==> config.mk <==
export PLATFORM = ihp-sg13g2
export DESIGN_NAME = m3_result_bcd
export DESIGN_NICKNAME = d
export VERILOG_FILES = /design/src/rtl/m3_result_bcd.sv
export SDC_FILE = /design/constraint.sdc
export NUM_CORES = 1
export LEC_CHECK = 0
export BUFFER_PORTS_ARGS = -buffer_cell sg13g2_buf_2
export CAP_MARGIN = 20
export CORE_MARGIN = 22
export CORE_UTILIZATION = 64
export CTS_BUF_LIST = sg13g2_buf_16
export DETAILED_ROUTE_END_ITERATION = 6
export GPL_ROUTABILITY_DRIVEN = 0
export HOLD_SLACK_MARGIN = 0.08
export PLACE_DENSITY = 0.88
export RECOVER_POWER = 100
export SLEW_MARGIN = 20
export SYNTH_ARGS = -nofsm -noshare
export SYNTH_HDL_FRONTEND = slang
export SYNTH_SLANG_ARGS = --single-unit
==> constraint.sdc <==
create_clock -name clk -period 3.7 [get_ports clk]
set_clock_uncertainty 0.05 [all_clocks]
set_input_delay 0.185 -clock clk [delete_from_list [all_inputs] [get_ports clk]]
set_output_delay 0.185 -clock clk [all_outputs]
set_load 0.02 [all_outputs]
==> src/rtl/m3_result_bcd.sv <==
// Captures a signed result on a rising ready level and converts its magnitude to packed BCD by double dabble, one bit per clock.
// Optional macro M3_LEADING_ZERO_BLANK_EN writes leading zero digits as 4'hF (digit 0 is never blanked).
module m3_result_bcd #(
  parameter int WIDTH  = 32,
  parameter int DIGITS = 10
) (
  input  logic                  clk,
  input  logic                  rst,
  input  logic [WIDTH-1:0]      i_result,
  input  logic                  i_result_ready,
  output logic                  o_busy,
  output logic                  o_valid,
  output logic                  o_sign,
  output logic [4*DIGITS-1:0]   o_bcd,
  output logic [3:0]            o_ndigits,
  output logic                  o_overrun
);

  localparam int              CW   = $clog2(WIDTH + 1);
  localparam int              BW   = 4 * DIGITS;
  localparam logic [CW-1:0]   LAST = CW'(WIDTH - 1);

  typedef enum logic [1:0] {IDLE, SHIFT, FINISH, DONE} state_t;

  state_t           state_q;
  logic             rdy_q;
  logic             sign_q;
  logic [WIDTH-1:0] mag_q;
  logic [WIDTH-1:0] mag_d;
  logic [BW-1:0]    scr_q;
  logic [BW-1:0]    scr_d;
  logic [BW-1:0]    bcd_fmt;
  logic [CW-1:0]    cnt_q;
  logic [3:0]       ndig;
  logic             capture;

  logic             busy_q;
  logic             valid_q;
  logic             osign_q;
  logic [BW-1:0]    bcd_q;
  logic [3:0]       nd_q;
  logic             ovr_q;

  assign capture = i_result_ready & ~rdy_q;
  // Unsigned negate so the most negative input maps to 2^(WIDTH-1).
  assign mag_d   = i_result[WIDTH-1] ? (~i_result + {{(WIDTH-1){1'b0}}, 1'b1}) : i_result;

  always_comb begin
    scr_d = scr_q;
    for (int i = 0; i < DIGITS; i++) begin
      if (scr_q[4*i +: 4] >= 4'd5) begin
        scr_d[4*i +: 4] = scr_q[4*i +: 4] + 4'd3;
      end
    end
  end

  always_comb begin
    ndig = 4'd1;
    for (int i = 1; i < DIGITS; i++) begin
      if (scr_q[4*i +: 4] != 4'd0) begin
        ndig = 4'(i + 1);
      end
    end
  end

  always_comb begin
    bcd_fmt = scr_q;
`ifdef M3_LEADING_ZERO_BLANK_EN
    for (int i = 1; i < DIGITS; i++) begin
      if (i >= int'(ndig)) begin
        bcd_fmt[4*i +: 4] = 4'hF;
      end
    end
`endif
  end

  always_ff @(posedge clk) begin
    if (!rst) begin
      state_q <= IDLE;
      rdy_q   <= 1'b0;
      sign_q  <= 1'b0;
      mag_q   <= '0;
      scr_q   <= '0;
      cnt_q   <= '0;
      busy_q  <= 1'b0;
      valid_q <= 1'b0;
      osign_q <= 1'b0;
      bcd_q   <= '0;
      nd_q    <= 4'd0;
      ovr_q   <= 1'b0;
    end else begin
      rdy_q <= i_result_ready;
      ovr_q <= 1'b0;
      case (state_q)
        IDLE, DONE: begin
          if (capture) begin
            sign_q  <= i_result[WIDTH-1];
            mag_q   <= mag_d;
            scr_q   <= '0;
            cnt_q   <= '0;
            valid_q <= 1'b0;
            busy_q  <= 1'b1;
            state_q <= SHIFT;
          end
        end
        SHIFT: begin
          if (capture) ovr_q <= 1'b1;
          {scr_q, mag_q} <= {scr_d, mag_q} << 1;
          cnt_q <= cnt_q + 1'b1;
          if (cnt_q == LAST) state_q <= FINISH;
        end
        FINISH: begin
          // A capture here lands on the completing edge and is dropped.
          if (capture) ovr_q <= 1'b1;
          bcd_q   <= bcd_fmt;
          nd_q    <= ndig;
          osign_q <= sign_q & (|scr_q);
          valid_q <= 1'b1;
          busy_q  <= 1'b0;
          state_q <= DONE;
        end
        default: state_q <= IDLE;
      endcase
    end
  end

  assign o_busy    = busy_q;
  assign o_valid   = valid_q;
  assign o_sign    = osign_q;
  assign o_bcd     = bcd_q;
  assign o_ndigits = nd_q;
  assign o_overrun = ovr_q;

endmodule

==> flow_results.org, run 1 <==
** Clocking
- CTS built an H-tree with a depth of 5.
- CTS placed an instance of sg13g2_buf_16 at the clock tree root.
- Clock latency on the worst-skew pair :: 0.29 ns
- Count of hold buffers inserted by post-cts repair :: 10
- Resized cells post-CTS :: 0
- The number of clock buffers added by TritonCTS is 49.
- Post-CTS setup buffers :: 0
- For this design, the sink count on the clock tree is 130.
- No sink is reached through more buffers than the 3 on the longest clock path.
- TritonCTS built the clock tree.
- Clock slew at reported path FFs :: 0.02 ns

** Timing
- Pins over their fanout limit :: 1
- Fmax :: 476 MHz
- For the pin with the worst max-slew slack, the measured transition is 0.534 ns.
- Setup repair after global routing missed its margin :: no
- Relative slew margins :: 78.7%
- Counting I/O delays and the setup requirement, the final critical path takes 2.10 ns.
- Final critical-path share of the clock period :: 56.8%
- Setup violations remaining at the end of the flow were counted as 0.
- Final hold violation count :: 0
- Number of pins with negative max-slew slack in the final report :: 0
- Setup_tns :: 0 ns

** Job
- The tool flagged a number of max-cap violations equal to 0.

** Finish
- Number of fill cells in the layout :: 694
- Cells with a size suffix above 1 make up 7.42% of the layout.
- Relative to the synthesized area, the layout overhead comes to 28.5%.
- Registers take 6370 sq um.
- Final layout net count :: 1180
- The number of antenna diodes in the final layout is 0.
- Area taken by multi-input logic gates :: 5940 sq um

** Logic synthesis
- Summing the areas of all compound-gate instances in the mapped netlist gives 17.2% of the synthesized area.
- Netlist cell types :: 33
- Most used standard cell by instance count after synthesis :: sg13g2_nand2_1
- In the synthesized netlist, mux cells make up 0.550% of the area.
- The top cell type by area accounts for 48.3% of the synthesized area.
- Xor and xnor area share after synthesis :: 2.31%
- Post-synthesis cell type with the largest combined area :: sg13g2_dfrbpq_1
- Synthesized area per cell :: 14.7 sq um
- Counting flops and latches in the post-synthesis netlist gives 130.
- Flip-flop cell with the highest count after synthesis :: sg13g2_dfrbpq_1
- Most area-consuming cells after synthesis :: sg13g2_dfrbpq_1 (48%), sg13g2_nand2_1 (8.0%), sg13g2_o21ai_1 (5.8%)
- Summing every instance area after synthesis gives 13200 sq um.
- Combinational family with the most area after synthesis :: simple AND/OR/NAND/NOR gates
- Counting instances in the post-synthesis netlist gives the leading cell types as sg13g2_nand2_1 (146), sg13g2_dfrbpq_1 (130), sg13g2_buf_1 (86).
- Synthesized instance count :: 899
- Share of synthesized area occupied by flip-flops and latches :: 48.3%
- The synthesized netlist devotes 25.1% of its cell area to simple gates.
- Warnings, synthesis :: 1

** Global route
- The initial antenna violation count is 0.
- Number of global-route vias before repair :: 7063
- Total congestion overflow after global routing :: 0
- Entering global routing, the biggest net connects 17 pins.
- Global routing used 11.7% of the available tracks across all layers.
- The first global-routing pass estimated 48600 microns of wire.

** Setup path
- Setup slack on the worst reg-to-reg path comes out at 1.75 ns.
- The worst setup path is launched from a primary input.
- Worst reg-to-reg path cell count :: 9
- Endpoint class of the critical path :: flip-flop
- Critical Path Start :: i_result_ready
- In this run the worst setup path terminates at bcd_fmt[7].
- At the worst endpoint, the arrival time is 2.21 ns.
- In this run the critical register-to-register path is launched from rdy_q.
- In this run the critical register-to-register path is captured at bcd_fmt[7].
- Critical path type :: primary input to flip-flop
- Along the worst path, the maximum fanout reaches 8.
- STA puts the critical path data required time at 3.81 ns.

** Drt
- Wire segments on Metal4 add up to 2270 microns in the final route.
- After detailed routing, the wire length on Metal2 is 16400 microns.
- Average vias per placed instance :: 6.53
- In this run the remaining antenna-violating nets after routing total 0.
- After detailed routing, the average wire length per cell comes to 26.9 microns.
- The first detailed-routing pass ran for 5 iterations.
- The final layout contains routed wiring with a total length of 30800 microns.
- Via count of the routed design :: 7477
- For this run, design rule violations remaining after detail routing come to 0.
- Number of DRC markers in iteration 0 :: 697
- In the detailed route, the total length drawn on Metal3 is 12200 microns.

** Floorplan
- In this run the count of I/O pins placed on the die edge is 83.
- Initial cell density of the core :: 65.9%
- Tap insertion was completed with 0 tapcells.
- The die is 188 microns wide.
- Die Outline Area :: 35200 sq um
- The die is 188 microns tall.
- Core Rows :: 37
- The floorplan step defined a core boundary enclosing 20000 sq um.

** Pwr
- The analysis attributes to cell leakage a power of 0.331 uW.
- Power spread over the standard cell area amounts to 278 nW/um^2.
- Total power draw :: 4710 uW
- Worst IR drop on VDD :: 0.00482 V

** Placement
- Port buffering added 82 buffers.
- Total half-perimeter wirelength after legalization and detailed placement :: 19400 microns

** Run status
- The flow ran to the end, but the final reports show violations.
- Violated checks :: max-fanout violations

** Hold path
- The tightest min-delay check is of the primary input to flip-flop type.
## per-stage QoR
step / hold WS, ns / utilization (%) / instance area [sq um] / setup slack (ns) / std cells
after floorplan: 0.222 / - / 14100 / 2.40 / 1028
after global placement: 0.232 / 73.3 / 14700 / 1.89 / 1084
after detailed placement: 0.240 / 73.3 / 14700 / 1.82 / 1084
after CTS: 0.0846 / 85.3 / 17100 / 1.70 / 1145
after global routing: 0.0913 / 84.7 / 16900 / 1.43 / 1145
final: 0.103 / 84.7 / 16900 / 1.60 / 1145
## power breakdown
| part | total (uW) | internal, uW | switching, uW |
|---|---|---|---|
| logic | 182 | 56.4 | 125 |
| clock network | 2570 | 1920 | 658 |
| registers | 1960 | 1950 | 11.4 |
## worst max-delay path: stages
cell	delay [ns]
sg13g2_dlygate4sd3_1	0.35
sg13g2_buf_1	0.10
sg13g2_nand2b_1	0.19
sg13g2_nor2_1	0.30
sg13g2_nor2_1	0.23
sg13g2_buf_1	0.16
sg13g2_buf_1	0.16
sg13g2_buf_1	0.17
sg13g2_buf_1	0.16
sg13g2_o21ai_1	0.13
sg13g2_a21oi_1	0.07
## sequential cells by signal, indices dropped and copies added (netlist names)
| signal | flops |
|---|---|
| o_sign | 1 |
| o_ndigits | 4 |
| bcd_fmt | 40 |
| state_q | 2 |
| o_busy | 1 |
| mag_q | 32 |
| o_overrun | 1 |
| rdy_q | 1 |
| sign_q | 1 |
| o_bcd | 40 |
| o_valid | 1 |
| cnt_q | 6 |
## cells by family after synthesis
| logic type | Yosys count |
|---|---|
| muxes | 4 |
| xor gates and xnor gates | 21 |
| and+or+nand+nor | 389 |
| AOI/OAI and AO/OA | 232 |
| buffers and inverters | 122 |
| DFF | 130 |
| other | 1 |
## per-layer routing
metal | vias up | share of wire [%] | GRT usage (%)
Metal1 | 3559 | - | -
Metal2 | 3514 | 53 | 32.8
Metal3 | 404 | 40 | 15.6
Metal4 | 0 | 7.4 | 0.743
Metal5 | - | 0 | 0
## how the worst min path moves through the flow
stage	startpoint	end	slack (ns)	cells past startpoint
2_1_floorplan	i_result_ready	rdy_q	0.22	1
3_3_place_gp	o_ndigits[0]	o_ndigits[0]	0.23	2
3_5_place_dp	o_bcd[34]	o_bcd[34]	0.24	2
4_1_cts	i_result[0]	mag_q[0]	0.08	3
5_1_grt	i_result[16]	mag_q[16]	0.09	3
6_report	i_result[25]	mag_q[25]	0.10	3
## layout make-up
type | count | share of cell area [%]
Timing Repair Buffer | 159 | 7.68
Inverter | 29 | 0.932
Clock buffer | 49 | 13.1
Tie cell | 130 | 5.57
Clock inverter | 2 | 0.0643
Multi-Input combinational cell | 646 | 35.1
Sequential cell | 130 | 37.6
## placed cells by master, fill, tap and decap left out
cell and count:
sg13g2_nor3_1 30, sg13g2_nand4_1 15, sg13g2_a21oi_2 1, sg13g2_mux2_1 4
sg13g2_buf_2 31, sg13g2_o21ai_1 85, sg13g2_nand3b_1 3, sg13g2_and3_1 5
sg13g2_nor2_1 86, sg13g2_a22oi_1 49, sg13g2_tiehi 130, sg13g2_nand2b_1 8
sg13g2_buf_1 118, sg13g2_or4_1 4, sg13g2_or3_1 8, sg13g2_nor3_2 2
sg13g2_nand3_1 27, sg13g2_a221oi_1 12, sg13g2_and4_1 1, sg13g2_nor2b_1 10
sg13g2_a21oi_1 84, sg13g2_inv_1 31, sg13g2_buf_16 49, sg13g2_or2_1 5
sg13g2_dlygate4sd3_1 10, sg13g2_nor4_2 2, sg13g2_a21o_1 1, sg13g2_dfrbpq_1 130
sg13g2_nor4_1 18, sg13g2_and2_1 19, sg13g2_nand2_1 146, sg13g2_xor2_1 4
sg13g2_xnor2_1 17
(Power assumes the default switching activity.)
==> inputs of run 2 (changes only) <==
CORE_UTILIZATION = 53   (was 64)
PLACE_DENSITY = 0.78   (was 0.88)
clock period = 1.8 ns   (was 3.7 ns; I/O delays follow)
==> run 2 against run 1 <==
- sequential share of layout area decreased by 1.5 points
- largest power group unchanged
- global-route usage decreased by 2.4 points
- count of clock-buffer cells in the layout unchanged
- critical path depth decreased by 1
- combinational power increased by 130%
- largest cell class unchanged
- wire length decreased by 6.8%
- the flow still finishes with violations (max-fanout violations)
==> flow_results.org, run 2 (synthesis results as in run 1) <==
** Run status
- The flow ran to the end, but the final reports show violations.
- Violated checks :: max-fanout violations

** Pwr
- The fraction of power spent switching nets came to 16.5% (-0.40 points).
- Lkg Pwr :: 0.550 uW (+66%)
- Total power draw :: 9700 uW (+110%)
- The power share of the sequential group came to 41.5% (about the same).
- The power per cell area was 549 nW/um^2 (+97%).
- The net switching power of the design is 1600 uW (+100%).
- Power Internal :: 8100 uW (+110%)
- The largest vdd supply drop came to 0.0105 V (+120%).
- The clock share of power was 54.1% (-0.5 points).
- Logic pwr share :: 4.4% (+0.5 points)

** Timing
- The final hold violation count is 0 (unchanged).
- Final critical-path share of the clock period :: 97.1%
- Relative slew margins :: 84.2% (+5.5 points)
- Number of failing setup endpoints in the final timing report :: 0 (unchanged)
- Setup_tns :: 0 ns (unchanged)
- Fmax :: 572 MHz
- For the finished layout, the period the worst path requires is 1.75 ns.
- Pins over their fanout limit :: 1 (unchanged)
- The max-slew violation count was 0 (unchanged).
- The transition time at the pin with the least slew margin is 0.396 ns (-0.139 ns).

** Floorplan
- Placeable core area :: 24400 sq um (+22%)
- Initial cell density of the core :: 54.0% (-12 points)
- The die extent in y was 202 microns (+7.6%).
- The I/O pin total came to 83 (unchanged).
- The number of tap instances came to 0 (unchanged).
- Floorplan die width :: 202 microns (+7.6%)
- The floorplan die area is 40700 sq um (+16%).
- Core Rows :: 41 (+11%)

** Setup path
- The critical path data required time was 1.92 ns (-1.89 ns).
- Worst reg-to-reg path cell count :: 6 (-3)
- Critical path's largest stage delay :: 0.39 ns (+0.04 ns)
- The number of logic stages on the critical path including buffering was 10 (-1).
- STA classifies the critical path endpoint as a flip-flop.
- Buffers and inverters on the worst path :: 5 (-1)
- The worst endpoint data arrival time is 1.87 ns (-0.34 ns).
- CP Launch Type :: primary input
- The signal on the critical path passes through dlygate4sd3_1 -> buf_2 -> nor4_2 -> nand4_1 -> buf_2 -> buf_1 -> nor3_2 -> o21ai_1 -> a221oi_1 -> dlygate4sd3_1.
- The critical path is of the primary input to flip-flop type.
- The biggest fanout along the worst timing path was 5 (-3).
- CP max-delay cell :: sg13g2_dlygate4sd3_1
- The kind of cell with the highest combined delay along the critical path is buffers and inverters.

** Job
- The number of maximum-capacitance constraint violations was 0 (unchanged).

** Finish
- Area taken by multi-input logic gates :: 5990 sq um (+0.82%)
- Compared with the post-synthesis result, the final layout area differs by 33.8%.
- The total number of nets in the final design came to 1230 (+4.2%).
- Share of cells above drive strength 1 :: 8.70% (+1.3 points)
- Antenna diode count :: 0 (unchanged)
- Number of fill cells in the layout :: 1123 (+62%)
- Leaving out fill and tap cells, the most frequent cell in the layout is sg13g2_nand2_1.
- Reg area :: 6370 sq um (unchanged)
- In the layout the commonest cells are sg13g2_nand2_1 (146), sg13g2_dfrbpq_1 (130), sg13g2_tiehi (130), sg13g2_buf_1 (125).

** Global route
- The leftover overflow at the end of global routing came to 0 (unchanged).
- The aggregate global-route resource usage was 9.35% (-2.4 points).
- Initial antenna violation count :: 0 (unchanged)
- Number of global-route vias before repair :: 6991 (-1.0%)
- Global-route wire length before repair :: 45600 microns (-6.2%)
- Maximum number of pins on one net before global-route repair :: 17 (unchanged)

** Hold path
- The hold path depth is 5 (+2).
- In this run the worst hold path is classified as primary input to flip-flop.

** Drt
- The routed wire length per instance is 24.1 microns (-11%).
- Average vias per placed instance :: 6.03 (-7.6%)
- Via count of the routed design :: 7209 (-3.6%)
- Number of nets still failing antenna checks after routing :: 0 (unchanged)
- Number of DRC markers in iteration 0 :: 533 (-24%)
- The final wirelength came to 28700 microns (-6.8%).
- Number of search-and-repair iterations in the first detailed-routing pass :: 5 (unchanged)
- DRC violation count after routing :: 0 (unchanged)

** Clocking
- The number of H-tree branching levels came to 5 (unchanged).
- The clock edge transition at the registers on the reported setup and hold paths was 0.02 ns (about the same).
- The maximum clock insertion buffer count came to 3 (unchanged).
- The root buffer cell chosen for the clock tree is sg13g2_buf_16.
- The number of buffers inserted during clock tree synthesis was 49 (unchanged).
- TritonCTS built the clock tree.
- The clock latency at the later pin of the worst-skew pair is 0.30 ns (about the same).
- TritonCTS sink count :: 130 (unchanged)

** Placement
- IO buf count :: 82 (unchanged)
- The detailed placement HPWL came to 19400 microns (about the same).
## run 2: timing repair
action | 4_1_cts | 5_1_grt
setup buffers | 0 | 9
endpoints found under the setup margin | 0 | 6
hold buffers | 40 | 0
hold endpoints to repair | 33 | 0
gates resized for setup | 0 | 8
## run 2: layer usage
metal	vias to the layer above	routed length (microns)	global-route usage [%]	share of wire (%)
Metal1	3672	-	-	-
Metal2	3286	15600	25.2	54
Metal3	249	11800	13.5	41
Metal4	2	1380	0.0645	4.8
Metal5	-	17	0	0.059
## run 2: path summary, 6_finish.rpt
path	to	slack (ns)	from
worst min-delay path	mag_q[5]	0.15	i_result[4]
worst max register to register	mag_q[22]	0.12	state_q[1]
worst min register to register	o_ndigits[0]	0.24	o_ndigits[0]
worst max-delay path	mag_q[27]	0.05	i_result[7]
## run 2: layout make-up
type,count,share of cell area [%]
clock buffer,49,12.6
clock inverter,2,0.0617
inverter,29,0.894
multi-input combinational,646,33.9
sequential,130,36.1
tie,130,5.35
timing repair buffer,209,11.1
## run 2: power by group through the flow
stage	Sequential, uW	Clock [uW]	Combinational [uW]
2_1_floorplan	4040	0	222
3_3_place_gp	4050	0	342
3_5_place_dp	4050	0	345
4_1_cts	4020	5270	402
5_1_grt	4030	5420	465
6_report	4020	5250	423
## run 2: tightest hold or removal path, stage by stage
cell and delay (ns):
sg13g2_buf_2 0.08, sg13g2_o21ai_1 0.08, sg13g2_xnor2_1 0.08, sg13g2_nand2_1 0.06
sg13g2_o21ai_1 0.05
## run 2: through the flow
step / hold slack, ns / std cells / utilization (%) / setup slack (ns) / instance area [sq um]
floorplan: 0.127 / 1028 / - / 0.595 / 14100
global placement: 0.213 / 1095 / 60.5 / 0.235 / 14800
detailed placement: 0.219 / 1095 / 60.5 / 0.229 / 14800
CTS: 0.119 / 1186 / 72.3 / 0.0366 / 17600
global route: 0.144 / 1195 / 72.3 / -0.00532 / 17700
finish: 0.147 / 1195 / 72.3 / 0.0530 / 17700
==> inputs of run 3 (changes only) <==
--- a/config.mk
+++ b/config.mk
@@ -8,3 +8,3 @@
 export BUFFER_PORTS_ARGS = -buffer_cell sg13g2_buf_2
-export CAP_MARGIN = 20
+export CAP_MARGIN = 5
 export CORE_MARGIN = 22
==> constraint.sdc (replaced) <==
create_clock -name clk -period 1.8 [get_ports clk]
set_clock_uncertainty 0.05 [all_clocks]
set_input_delay 0.36 -clock clk [delete_from_list [all_inputs] [get_ports clk]]
set_output_delay 0.36 -clock clk [all_outputs]
set_load 0.02 [all_outputs]
==> run 3 against run 2 <==
- the flow still finishes with violations (max-fanout violations)
- utilization is 3.0 points lower
- wire length is 4.0% lower
- cell count is 3.4% lower
- combinational power is 15% lower
- sequential share of layout area is 1.5 points higher
- worst setup slack better by 0.10 ns
- global-route usage is 0.32 points lower
- clock power hardly changed
- die area stayed put
- total power is 0.94% lower
- sequential power hardly changed
- final area is 4.1% lower
- critical endpoint is now o_bcd[7]
==> flow_results.org, run 3 (synthesis results as in run 1) <==
** Timing
- The number of max-fanout violations in the final report is 1 (unchanged).
- Setup repair after global routing left no endpoint under its margin.
- Final critical-path share of the clock period :: 91.2% (-5.8 points)
- Measured slew at the worst slew-check pin :: 0.503 ns (+0.107 ns)
- The count of final setup violators is 0 (unchanged).
- The final hold violation count was 0 (unchanged).
- Fmax :: 609 MHz (+6.4%)
- The final critical-path required period was 1.64 ns (-0.105 ns).
- Setup_tns :: 0 ns (unchanged)
- The max-slew violation count was 0 (unchanged).
- The headroom to the max-slew limit was 79.9% (-4.3 points).

** Floorplan
- Core Rows :: 41 (unchanged)
- Initial cell density of the core :: 54.0% (unchanged)
- Tapcells inserted :: 0 (unchanged)
- Placeable core area :: 24400 sq um (unchanged)
- Die Outline Area :: 40700 sq um (unchanged)
- Ports :: 83 (unchanged)
- The die extent in y was 202 microns (unchanged).
- The die extent in x came to 202 microns (unchanged).

** Clocking
- The count of buffers added by post-CTS timing repair for setup came to 0 (unchanged).
- The maximum clock insertion buffer count came to 3 (unchanged).
- Number of CTS-inserted buffers :: 49 (unchanged)
- The number of gates resized after CTS came to 0 (unchanged).
- The clock edge transition at the registers on the reported setup and hold paths is 0.02 ns (about the same).
- TritonCTS clock tree :: done
- TritonCTS sink count :: 130 (unchanged)
- Maximum level of the CTS H-tree :: 5 (unchanged)
- Buffer type at the clock tree root :: sg13g2_buf_16
- Count of hold buffers inserted by post-cts repair :: 0 (-100%)
- The clock latency at the later pin of the worst-skew pair was 0.29 ns (about the same).

** Setup path
- The cell that appears most often on the critical path is sg13g2_buf_1.
- The worst endpoint data arrival time was 1.74 ns (-0.13 ns).
- The critical path data required time was 1.90 ns (-0.02 ns).
- Endpoint class of the critical path :: flip-flop
- Biggest fanout along the worst timing path :: 8 (+3)
- STA classifies the critical path startpoint as a flip-flop.
- The maximum single-stage delay on the critical path came to 0.45 ns (+0.06 ns).
- The critical path in this run is classified as flip-flop to flip-flop.
- CP max-delay cell :: sg13g2_nor2b_1
- Traced cell by cell, the critical path runs through buf_1 -> nor2b_1 -> buf_1 -> buf_1 -> nand2_1 -> a21oi_1.
- Buffers and inverters on the worst path :: 3 (-2)
- Cell family contributing the most delay on the critical path :: buffers and inverters

** Pwr
- Power density over cell area :: 567 nW/um^2 (+3.3%)
- The leakage component of the power came to 0.568 uW (+3.2%).
- The power share of the sequential group came to 41.9% (+0.4 points).
- Clk pwr share :: 54.3% (+0.2 points)
- Worst IR drop on VDD :: 0.00590 V (-44%)
- Power Internal :: 8050 uW (-0.63%)
- The proportion of power drawn by combinational gates was 3.8% (-0.6 points).
- Switching share of power :: 16.2% (-0.26 points)
- Power dissipated by switching net loads :: 1560 uW (-2.5%)

** Run status
- The final reports fail on max-fanout violations.
- Status :: complete, but fails checks

** Drt
- Detail Route Metal4 WL :: 1170 microns (-16%)
- Number of search-and-repair iterations in the first detailed-routing pass :: 4 (-1)
- Via count of the routed design :: 6919 (-4.0%)
- The final wirelength was 27600 microns (-4.0%).
- Average vias per placed instance :: 6.00 (-0.61%)
- The routed wire length per instance was 23.9 microns (-0.61%).
- DRC violation count after routing :: 0 (unchanged)
- The Metal3 wire length was 11500 microns (-2.4%).
- Routed signal wires occupy layers up through Metal5.
- Number of nets still failing antenna checks after routing :: 0 (unchanged)
- The post-route Metal2 wirelength is 14900 microns (-4.2%).
- The iteration-0 DRC count of the detailed router is 518 (-2.8%).

** Global route
- Global Route Usage Sum :: 9.02% (-0.32 points)
- Total congestion overflow after global routing :: 0 (unchanged)
- The number of global-route vias before repair was 6839 (-2.2%).
- The maximum number of pins on one net before global-route repair was 17 (unchanged).
- The first-pass GRT wire length was 43800 microns (-3.9%).
- Initial antenna violation count :: 0 (unchanged)

** Finish
- Share of cells above drive strength 1 :: 7.80% (-0.90 points)
- Most used cells in the layout excluding fill and tap cells :: sg13g2_nand2_1 (146), sg13g2_buf_1 (132), sg13g2_dfrbpq_1 (130), sg13g2_tiehi (130)
- Most common library cell in the layout ignoring fill and taps :: sg13g2_nand2_1
- Share of the core filled with cells in the final layout :: 69.4% (-3.0 points)
- The area growth from synthesis to layout is 28.4%.
- Final layout net count :: 1189 (-3.3%)
- Final std cell area, no fill :: 16900 sq um (-4.1%)
- Antenna diode count :: 0 (unchanged)

** Placement
- The number of buffers inserted by port buffering was 82 (unchanged).
- Total cell area at the placement stage :: 14800 sq um (+0.44%)
- Total half-perimeter wirelength after legalization and detailed placement :: 19900 microns (+2.9%)

** Job
- # Max-Cap Violations :: 0 (unchanged)

** Hold path
- The tightest min-delay check is of the primary input to flip-flop type.
run 3: cell types whose count changed in the layout (fill, tap and decap cells not counted):
cell and change:
sg13g2_nand2b_1 +1, sg13g2_nor4_2 -3, sg13g2_nor4_1 +3, sg13g2_buf_4 +1
sg13g2_buf_2 -9, sg13g2_a21oi_2 -1, sg13g2_nand2b_2 -1, sg13g2_dlygate4sd3_1 -40
sg13g2_nor3_1 +1, sg13g2_buf_1 +7, sg13g2_a21oi_1 +1, sg13g2_nor3_2 -1
run 3: path summary, 6_finish.rpt:
path,endpoint,slack (ns),from,depth (start not counted)
setup / recovery,o_bcd[7],0.16,state_q[1],6
hold / removal,rdy_q,0.20,i_result_ready,2
setup reg to reg,o_bcd[7],0.16,state_q[1],6
hold reg to reg,o_bcd[27],0.24,o_bcd[27],2
run 3: worst register-to-register path: cells and delay by family, from the launching register on:
| kind | cells | stage delay (ns) |
|---|---|---|
| AND/OR/NAND/NOR | 2 | 0.57 |
| buffers and inverters | 3 | 0.57 |
| flip-flops | 1 | 0.23 |
| AO/OA/AOI/OAI | 1 | 0.10 |
run 3: through the flow:
stage	instances	worst slack [ns]	power (uW)	hold slack (ns)
floorplan	1028	0.330	4260	0.223
global placement	1103	0.115	4390	0.235
detailed placement	1103	0.125	4400	0.236
CTS	1154	0.226	9630	0.185
global route	1154	0.0619	9820	0.191
finish	1154	0.158	9610	0.200
run 3: area by class of cell:
type                            instances  area (sq um)
Clock buffer                           49          2220
Clock inverter                          2          10.9
Fill cell                            1235          7470
Inverter                               29           158
Multi-Input combinational cell        646          5940
Sequential cell                       130          6370
Tie cell                              130           943
Timing Repair Buffer                  168          1290
run 3: power by group through the flow:
stage	clock network, uW	registers [uW]	logic [uW]
finish	5220	4020	360
global route	5390	4030	401
CTS	5250	4020	354
detailed placement	0	4050	350
global placement	0	4050	345
floorplan	0	4040	222
run 3: routing by layer:
layer   up-vias  GRT usage [%]
Metal1     3583              -
Metal2     3118           24.1
Metal3      214           13.2
Metal4        4         0.0645
Metal5        -              0
